<file path="config.mk">
export PLATFORM = asap7
export DESIGN_NAME = core_sequencer
export DESIGN_NICKNAME = d
export VERILOG_FILES = /design/src/rtl/core_sequencer_pkg.sv /design/src/rtl/mem_wait_timer.sv /design/src/rtl/core_sequencer.sv
export SDC_FILE = /design/constraint.sdc
export NUM_CORES = 1
export LEC_CHECK = 0
export BUFFER_PORTS_ARGS = -buffer_cell BUFx4_ASAP7_75t_R
export CORE_MARGIN = 1
export CORE_UTILIZATION = 35
export CORNER = BC
export CTS_CLUSTER_DIAMETER = 20
export CTS_CLUSTER_SIZE = 40
export DETAILED_ROUTE_END_ITERATION = 16
export PLACE_DENSITY = 0.58
export SLEW_MARGIN = 10
export SYNTH_ARGS = -nofsm -noshare
export SYNTH_HDL_FRONTEND = slang
export SYNTH_SLANG_ARGS = --single-unit
</file>
<file path="constraint.sdc">
# times in ps, capacitances in fF
create_clock -name clk -period 228 [get_ports clk]
set_input_delay 22.8 -clock clk [delete_from_list [all_inputs] [get_ports clk]]
set_output_delay 22.8 -clock clk [all_outputs]
set_load 1 [all_outputs]
</file>
<file path="src/rtl/core_sequencer_pkg.sv">
// ---------------------------------------------------------------------------
// core_sequencer_pkg : shared ARK core definitions (ALU ops, sequencer states)
// Revision 1.0
// ---------------------------------------------------------------------------
`default_nettype none

package core_sequencer_pkg;

  localparam logic [3:0] ALU_ADD = 4'h0;
  localparam logic [3:0] ALU_SUB = 4'h1;
  localparam logic [3:0] ALU_AND = 4'h2;
  localparam logic [3:0] ALU_OR  = 4'h3;
  localparam logic [3:0] ALU_XOR = 4'h4;
  localparam logic [3:0] ALU_SLT = 4'h5;

  localparam int unsigned MEM_TIMEOUT_DEFAULT = 15;

  typedef enum logic [2:0] {
    IDLE   = 3'd0,
    FETCH  = 3'd1,
    DECODE = 3'd2,
    EXEC   = 3'd3,
    MEM    = 3'd4,
    WB     = 3'd5,
    HALT   = 3'd6,
    ERR    = 3'd7
  } seq_state_t;

  // Counter must hold the timeout value itself; never narrower than one bit.
  function automatic int unsigned timer_width(input int unsigned timeout);
    return (timeout < 2) ? 1 : $clog2(timeout + 1);
  endfunction

endpackage

`default_nettype wire

</file>
<file path="src/rtl/mem_wait_timer.sv">
// ---------------------------------------------------------------------------
// mem_wait_timer : counts data-memory wait cycles, flags the timeout cycle
// Revision 1.0
// ---------------------------------------------------------------------------
`default_nettype none

module mem_wait_timer
  import core_sequencer_pkg::*;
#(
  parameter int unsigned MEM_TIMEOUT = MEM_TIMEOUT_DEFAULT
) (
  input  logic clk,
  input  logic rst_n,
  input  logic clr,
  input  logic en,
  output logic expired
);

  localparam int unsigned CW = timer_width(MEM_TIMEOUT);

  logic [CW-1:0] cnt_q;
  logic [CW-1:0] cnt_d;

  always_comb begin
    cnt_d = cnt_q;
    if (clr) begin
      cnt_d = '0;
    end else if (en) begin
      cnt_d = cnt_q + CW'(1);
    end
  end

  always_ff @(posedge clk or negedge rst_n) begin
    if (!rst_n) begin
      cnt_q <= '0;
    end else begin
      cnt_q <= cnt_d;
    end
  end

  generate
    if (MEM_TIMEOUT == 0) begin : g_no_timeout
      assign expired = 1'b0;
    end else begin : g_timeout
      // Count is 0 in the first wait cycle, so MEM_TIMEOUT-1 marks the last allowed one.
      assign expired = (cnt_q == CW'(MEM_TIMEOUT - 1));
    end
  endgenerate

endmodule

`default_nettype wire

</file>
<file path="src/rtl/core_sequencer.sv">
// ---------------------------------------------------------------------------
// core_sequencer : multi-cycle fetch/decode/exec/mem/wb control for ARK core
// Revision 1.0
// ---------------------------------------------------------------------------
`default_nettype none

module core_sequencer
  import core_sequencer_pkg::*;
#(
  parameter int unsigned CNT_W       = 16,
  parameter int unsigned MEM_TIMEOUT = MEM_TIMEOUT_DEFAULT
) (
  input  logic             clk,
  input  logic             rst_n,
  input  logic             start,
  input  logic             dec_mem_read,
  input  logic             dec_mem_write,
  input  logic             dec_reg_write,
  input  logic             dec_branch,
  input  logic             dec_halt,
  input  logic             zero,
  input  logic             mem_ack,
  output logic             ir_load,
  output logic             pc_inc,
  output logic             pc_branch,
  output logic             mem_req,
  output logic             mem_we,
  output logic             rf_we,
  output logic             busy,
  output logic             halted,
  output logic             error,
  output logic [CNT_W-1:0] retired
);

  seq_state_t       state_q;
  seq_state_t       state_d;
  logic [CNT_W-1:0] retired_q;
  logic [CNT_W-1:0] retired_d;
  logic             retire;
  logic             timer_en;
  logic             timer_clr;
  logic             timer_expired;

  // Every non-branch, non-memory instruction writes the register file in WB,
  // so the decoder's reg-write flag carries no extra control information.
  logic unused_dec_reg_write;
  assign unused_dec_reg_write = dec_reg_write;

  always_comb begin
    state_d   = state_q;
    ir_load   = 1'b0;
    pc_inc    = 1'b0;
    pc_branch = 1'b0;
    mem_req   = 1'b0;
    mem_we    = 1'b0;
    rf_we     = 1'b0;
    retire    = 1'b0;
    timer_en  = 1'b0;
    case (state_q)
      IDLE: if (start) state_d = FETCH;
      FETCH: begin
        ir_load = 1'b1;
        state_d = DECODE;
      end
      DECODE: state_d = dec_halt ? HALT : EXEC;
      EXEC: begin
        if (dec_branch) begin
          pc_branch = zero;
          pc_inc    = !zero;
          retire    = 1'b1;
          state_d   = FETCH;
        end else if (dec_mem_read || dec_mem_write) begin
          state_d = MEM;
        end else begin
          state_d = WB;
        end
      end
      MEM: begin
        mem_req = 1'b1;
        mem_we  = dec_mem_write;
        // An ack in the expiry cycle still completes the access.
        if (mem_ack) begin
          if (dec_mem_write) begin
            pc_inc  = 1'b1;
            retire  = 1'b1;
            state_d = FETCH;
          end else begin
            state_d = WB;
          end
        end else if (timer_expired) begin
          state_d = ERR;
        end else begin
          timer_en = 1'b1;
        end
      end
      WB: begin
        rf_we   = 1'b1;
        pc_inc  = 1'b1;
        retire  = 1'b1;
        state_d = FETCH;
      end
      HALT:    state_d = HALT;
      ERR:     state_d = ERR;
      default: state_d = IDLE;
    endcase
  end

  always_comb begin
    retired_d = retired_q;
    if (retire && (retired_q != {CNT_W{1'b1}})) begin
      retired_d = retired_q + CNT_W'(1);
    end
  end

  always_ff @(posedge clk or negedge rst_n) begin
    if (!rst_n) begin
      state_q   <= IDLE;
      retired_q <= '0;
    end else begin
      state_q   <= state_d;
      retired_q <= retired_d;
    end
  end

  assign timer_clr = (state_q != MEM) || (state_d != MEM);

  mem_wait_timer #(
    .MEM_TIMEOUT (MEM_TIMEOUT)
  ) u_mem_wait_timer (
    .clk     (clk),
    .rst_n   (rst_n),
    .clr     (timer_clr),
    .en      (timer_en),
    .expired (timer_expired)
  );

  assign busy    = !((state_q == IDLE) || (state_q == HALT) || (state_q == ERR));
  assign halted  = (state_q == HALT);
  assign error   = (state_q == ERR);
  assign retired = retired_q;

endmodule

`default_nettype wire

</file>
==> results.cfg, run 1 <==
[run_status]
run_status = completed

[min_path]
holdCritStartpoint = start
holdPathEnd = state_q[0]
worstHoldPathCells = 3
hp-class = in -> reg

[sta]
slew_violations = 0
grt_setup_unrepaired = no
min_period_ps = 217
worstMarginPinSlew_ps = 48.3
setup_violations = 0
period_share = 0.952
fin_tns_setup_ps = 0
relSlewSlack = 0.849
finClkSkew_ps = 4.05
whs_ps = 3.21
hold_violations = 0
max_freq_ghz = 4.61

[setup_path]
required_ps = 252
cp_cell_sequence = INVx5 > OR4x1 > AO32x2 > OR3x4 > XNOR2x2
criticalPathCategory = reg -> reg
rr_endpoint = retired[5]
path_delay_family = simple AND/OR/NAND/NOR gates
start_kind = flip-flop
reg2reg_slack_ps = 11
rr_startpoint = state_q[2]
cp_max_fo = 15
worst-path-buf-inv = 1
slowest_stage = DFFASRHQNx1
reg2reg_depth = 5
critPathCaptureType = flip-flop
max_stage_delay_ps = 59
worst_ep_arrival_time_ps = 241

[cells_and_area]
antenna_cells = 0
post_layout_nonfiller_instances = 256
area_growth_pct = 33.6
design_area_um2 = 26.3
fin_nets = 213
fillers = 296
final_layout_size_suffix_gt1_frac = 0.391

[floorplanning]
dieArea_um2 = 90.2
boundaryPins = 35
start_util = 0.362
rows = 27
die_x_um = 9.50
die_y_um = 9.50
fp.coreArea_um2 = 54.3

[power]
power_density_nw_per_um2 = 34100
total_power_w = 0.000897
ir_drop_mv = 5.51
p_leak_nw = 15.2

[synthesis]
syn_area_um2 = 19.7
syn_inst = 137
synth_top_cell_by_area = DFFASRHQNx1
synthTopCellsByArea = DFFASRHQNx1 44%, XNOR2x2 7.3%, INVx1 5.3%
syn_area_per_cell_um2 = 0.144
ys_ff_latch = 23
synthFlopType = DFFASRHQNx1
yosys.area.top_type_share = 0.443
yosysWarnings = 1
synth.most_common_cell = INVx1
synthArstFlopShare = 1.00
synth-seq-area-share = 0.443
synth.distinct_cells = 28
synth_common_cells = 24 x INVx1, 23 x DFFASRHQNx1, 11 x AND2x2

[global_routing]
grt_max_degree = 24
grt_usage = 0.0511
grt_pass1_wl_um = 585
grt_overflow = 0
grt_pass1_vias = 1358

[clock_tree]
cts_setup_buffers = 0
cts_buffers = 3
h-tree-depth = 1
cts_tree = done
cts_sinks = 23
ctsRootBufferMaster = BUFx2
clk_latency_ps = 36
clk_pin_slew_ps = 26
cts_buffer_depth = 2

[drt]
route.detailed.drc = 0
wl_m3_um = 173
wirelength_m2_um = 139
drtIter0Drc = 48
first_pass_iters = 3
wl_um = 355
drtAntennaViolNets = 0
wire_per_inst_um = 1.39
via_count = 1388
route.m4.wl_um = 22
via_per_inst = 5.42

[placed_design]
dp_cells = 250
numPortBuffers = 33
hpwl_um = 289
placed_cell_area_um2 = 25.8
finalWeightedCongestion = 0.510

[run]
cap_viol_max_count = 0
[what timing repair did]
| action | in CTS | in global routing |
|---|---|---|
| endpoints found under the hold margin | 23 | 1 |
| gates resized for setup | 0 | 0 |
| hold buffers | 1 | 1 |
[area by class of cell]
type | count | area, um^2 | area share
multi-input combinational | 83 | 9.23 | 0.351
sequential | 23 | 8.72 | 0.332
tie | 23 | 1.01 | 0.0383
clock buffer | 4 | 0.292 | 0.0111
tap | 54 | 1.57 | 0.0599
inverter | 25 | 1.15 | 0.0438
timing repair buffer | 44 | 4.30 | 0.164
[worst max-delay path by stage]
stage	start	to	depth (start not counted)
floorplan	state_q[2]	retired[9]	7
global placement	state_q[2]	retired[2]	5
detailed placement	state_q[2]	retired[2]	5
CTS	state_q[2]	retired[8]	5
global route	state_q[2]	retired[5]	5
finish	state_q[2]	retired[5]	5
[state kept, by name, summed over array words and instances (netlist names)]
register and cells:
retired 16, state_q 3, u_mem_wait_timer.cnt_q 4
[layout by cell type (no fill, tap or decap)]
master / count
BUFx4: 33
INVx1: 24
DFFASRHQNx1: 23
TIEHIx1: 23
AND2x2: 11
AND3x1: 9
OR3x1: 9
XNOR2x2: 9
BUFx3: 9
OR4x1: 7
NOR2x1: 6
OAI21x1: 6
BUFx2: 6
XNOR2x1: 5
AO21x1: 4
OR3x4: 3
OR5x1: 2
NAND2x1: 2
OR2x2: 2
INVx5: 1
OA211x2: 1
AOI21x1: 1
AO22x1: 1
XOR2x2: 1
AND4x1: 1
AO211x2: 1
OR4x2: 1
AO32x2: 1
[metrics by stage]
stage	util	worst slack [ps]
6_report	0.484	10.9
3_3_place_gp	0.476	15.4
4_1_cts	0.482	10.7
5_1_grt	0.484	5.93
2_1_floorplan	-	25.4
3_5_place_dp	0.476	13.5
[per-layer routing]
metal / vias up / track usage / part of all wire
M1: 544 / - / -
M2: 758 / 0.111 / 0.39
M3: 64 / 0.0979 / 0.49
M4: 22 / 0.0161 / 0.062
M5: 0 / 0.0254 / 0.056
M6: 0 / 0 / 0
M7: - / 0 / 0
[logic make-up after synthesis]
family / after synthesis / share of synthesized area
compound gates: 15 / 0.0904
xor+xnor: 15 / 0.126
buf+inv: 30 / 0.0852
flops: 23 / 0.443
other cells: 1 / 0.00222
simple gates: 53 / 0.253
[worst min-delay path, cell delays in order]
cell	delay, ps
BUFx4	16
INVx1	7
AOI21x1	7
[power by group]
group	internal (W)	switching [W]	total [W]
Combinational	0.000315	0.000232	0.000547
Sequential	0.000229	0.0000521	0.000282
Clock	0.0000236	0.0000445	0.0000680
Power figures use the tool's default switching activity.
==> inputs of run 2 (changes only) <==
--- a/config.mk
+++ b/config.mk
@@ -5,7 +5,7 @@
 export SDC_FILE = /design/constraint.sdc
 export NUM_CORES = 1
 export LEC_CHECK = 0
-export BUFFER_PORTS_ARGS = -buffer_cell BUFx4_ASAP7_75t_R
+export BUFFER_PORTS_ARGS = -buffer_cell BUFx2_ASAP7_75t_R
 export CORE_MARGIN = 1
 export CORE_UTILIZATION = 35
 export CORNER = BC
==> results.cfg, run 2 (same netlist as run 1, synthesis figures left out) <==
[sta]
period_share = 0.939
max_freq_ghz = 4.67
grt_setup_unrepaired = no
fin_tns_setup_ps = 0
relSlewSlack = 0.759
hold_violations = 0
min_period_ps = 214
whs_ps = 3.29
slew_violations = 0
setup_violations = 0
finClkSkew_ps = 3.74
worstMarginPinSlew_ps = 77.1

[clock_tree]
cts_tree = done
cts_setup_buffers = 0
clk_latency_ps = 36
cts_buffer_depth = 2
cts_buffers = 3
cts-hold-fix-buffers = 2
cts_sinks = 23
ctsRootBufferMaster = BUFx2
clk_pin_slew_ps = 29
h-tree-depth = 1
cts_resized = 0

[floorplanning]
die_y_um = 9.50
dieArea_um2 = 90.2
fp.coreArea_um2 = 54.3
start_util = 0.362
die_x_um = 9.50
boundaryPins = 35
rows = 27

[global_routing]
grt_pass1_wl_um = 601
grt_pass1_vias = 1432
grt_max_degree = 24
grt_overflow = 0
grt_usage = 0.0513

[setup_path]
worst_ep_arrival_time_ps = 237
cp_max_fo = 13
critPathCaptureType = flip-flop
start_kind = flip-flop
criticalPathCategory = reg -> reg
required_ps = 251
reg2reg_slack_ps = 14

[run_status]
run_status = completed

[cells_and_area]
largest_reg_flops = 16
fin_nets = 217
antenna_cells = 0
mostFrequentLayoutCell = BUFx2
final_layout_size_suffix_gt1_frac = 0.403
design_area_um2 = 25.8
final_cell_mix = 38 x BUFx2, 24 x INVx1, 23 x DFFASRHQNx1, 23 x TIEHIx1, 13 x BUFx3
fillers = 299
post_layout_nonfiller_instances = 260
area_growth_pct = 31.3

[drt]
first_pass_iters = 2
via_per_inst = 5.31
drtAntennaViolNets = 0
route.detailed.drc = 0
wl_um = 348
drtIter0Drc = 41
wire_per_inst_um = 1.34
via_count = 1381

[power]
ir_drop_mv = 5.85
p_leak_nw = 14.2
power_density_nw_per_um2 = 34700

[placed_design]
dp_cells = 254
numPortBuffers = 33
finalWeightedCongestion = 0.522
placed_cell_area_um2 = 25.2
hpwl_um = 283

[run]
cap_viol_max_count = 0

[min_path]
hp-class = in -> async
## run 2: cell count changes in the layout (fill, tap and decap cells not counted), sizes merged
cell / previous run / this run
BUF: 48 / 52
## run 2: routing by layer
metal	global-route usage	routed length, um	part of all wire	vias up
M7	0	0	0	-
M6	0	0	0	0
M5	0.0216	19	0.055	0
M4	0.0188	25	0.072	22
M3	0.102	164	0.47	62
M2	0.108	137	0.39	747
M1	-	-	-	550
## run 2: critical path, cell delays in order, from the launching register on
cell         delay, ps
DFFASRHQNx1         60
INVx5                7
OR4x1               28
AO32x2              41
BUFx3               22
OR4x1               30
XNOR2x1             10
## run 2: stage by stage
stage                     total power, W   util  setup slack [ps]
after floorplan                 0.000660      -              25.4
after global placement          0.000804  0.464              19.4
after detailed placement        0.000809  0.464              17.8
after CTS                       0.000903  0.475              14.3
after global routing            0.000934  0.475              9.13
final                           0.000896  0.475              14.0
## run 2: path summary, 6_finish.rpt
check | from | end | cells past startpoint
worst max-delay path | state_q[2] | retired[6] | 6
max in group asynchronous | rst_n | retired[9] | 2
worst min-delay path | rst_n | state_q[2] | 2
min in group clk | dec_mem_write | state_q[2] | 3
worst min register to register | retired[10] | retired[10] | 2
worst max register to register | state_q[2] | retired[6] | 6
## run 2: cell type report
cell class	instances	area [um^2]	area share
multi-input cells	83	9.23	0.357
flip-flops and latches	23	8.72	0.338
well taps	54	1.57	0.0610
inverters	25	1.15	0.0446
clock buffers	4	0.452	0.0175
repair buffers	48	3.69	0.143
tie cells	23	1.01	0.0390
## run 2: report_power, final
group          total (W)  switching (W)  internal (W)
registers       0.000282      0.0000521      0.000230
clock network  0.0000954      0.0000476     0.0000478
logic           0.000519       0.000235      0.000284
==> inputs of run 3 (changes only) <==
==> constraint.sdc (replaced) <==
# times in ps, capacitances in fF
create_clock -name clk -period 235 [get_ports clk]
set_input_delay 23.5 -clock clk [delete_from_list [all_inputs] [get_ports clk]]
set_output_delay 23.5 -clock clk [all_outputs]
set_load 1 [all_outputs]
==> results.cfg, run 3 (same netlist as run 1, synthesis figures left out) <==
[sta]
finClkSkew_ps = 4.23
slew_violations = 0
grt_setup_unrepaired = no
fin_tns_setup_ps = 0
worstMarginPinSlew_ps = 75.9
setup_violations = 0
min_period_ps = 220
relSlewSlack = 0.763
max_freq_ghz = 4.54
whs_ps = 5.68
period_share = 0.938
hold_violations = 0

[setup_path]
slowest_stage = DFFASRHQNx1
criticalPathCategory = reg -> reg
worst-path-buf-inv = 1
worst_ep_arrival_time_ps = 245
path_delay_family = compound AO/OA/AOI/OAI gates
start_kind = flip-flop
critical_path_cell_count = 5
cp_cell_sequence = INVx1 > AO211x2 > AO32x2 > OR3x4 > XNOR2x2
required_ps = 259
max_stage_delay_ps = 59
critPathCaptureType = flip-flop
reg2reg_slack_ps = 15
reg2reg_depth = 5
cp_max_fo = 15

[placed_design]
finalWeightedCongestion = 0.527
hpwl_um = 280
placed_cell_area_um2 = 25.0
numPortBuffers = 33

[cells_and_area]
fin_nets = 214
area_growth_pct = 30.0
antenna_cells = 0
design_area_um2 = 25.6
final_layout_size_suffix_gt1_frac = 0.394
final_cell_mix = 38 x BUFx2, 24 x INVx1, 23 x DFFASRHQNx1, 23 x TIEHIx1, 11 x AND2x2
mostFrequentLayoutCell = BUFx2
largest_reg_flops = 16

[floorplanning]
die_x_um = 9.50
start_util = 0.362
fp.coreArea_um2 = 54.3
boundaryPins = 35
die_y_um = 9.50
dieArea_um2 = 90.2
rows = 27

[power]
ir_drop_mv = 5.56
p_leak_nw = 13.9
power_density_nw_per_um2 = 33400
total_power_w = 0.000854

[global_routing]
grt_max_degree = 24
use_m2 = 0.105
grt_pass1_vias = 1347
grt_usage = 0.0498
busiest_layer = M2
m4_usage = 0.0161
grt_overflow = 0
grt_pass1_wl_um = 575
m3_usage = 0.101

[drt]
drtIter0Drc = 22
wl_um = 347
first_pass_iters = 4
via_per_inst = 5.33
wire_per_inst_um = 1.35
via_count = 1369
drtAntennaViolNets = 0
route.detailed.drc = 0

[clock_tree]
clk_latency_ps = 36
cts_buffer_depth = 2
cts_buffers = 3
cts_sinks = 23
h-tree-depth = 1
clk_pin_slew_ps = 31
ctsRootBufferMaster = BUFx2
cts_tree = done

[min_path]
hp-class = in -> async

[run_status]
run_status = completed

[run]
cap_viol_max_count = 0
==> run 3: stage by stage <==
step                instances   util  setup WS, ps
floorplan                 159      -          32.4
global placement          251  0.459          19.8
detailed placement        251  0.459          18.3
CTS                       257  0.470          14.6
global route              257  0.470          8.97
finish                    257  0.470          14.5
==> run 3: where the power goes <==
part           internal [W]  switching [W]  total (W)
clock network     0.0000463      0.0000457  0.0000920
registers          0.000223      0.0000507   0.000273
logic              0.000265       0.000224   0.000489
total              0.000534       0.000321   0.000854
==> run 3: repair_timing <==
| action | CTS | global route |
|---|---|---|
| resized for setup | 0 | 0 |
| endpoints found under the setup margin | 0 | 0 |
| setup buffers | 0 | 0 |
| hold buffers | 2 | 0 |
| hold endpoints to repair | 24 | 0 |
==> run 3: final cells by class <==
cell class,instances,area [um^2]
well taps,54,1.57
inverters,25,1.15
clock buffers,4,0.452
fillers,322,28.8
tie cells,23,1.01
flip-flops and latches,23,8.72
multi-input cells,83,9.23
repair buffers,45,3.43
==> run 3: worst paths after layout <==
| check | end | start |
|---|---|---|
| setup / recovery | retired[8] | state_q[1] |
| hold / removal | retired[6] | rst_n |
| setup reg to reg | retired[8] | state_q[1] |
| hold reg to reg | retired[6] | retired[6] |
| max in group asynchronous | state_q[0] | rst_n |
| min in group clk | state_q[2] | dec_mem_write |
==> run 3: routing by layer <==
metal,routed length [um],vias up,share of wire
M1,-,544,-
M2,133,748,0.38
M3,172,55,0.50
M4,24,22,0.069
M5,17,0,0.049
M6,0,0,0
M7,0,-,0
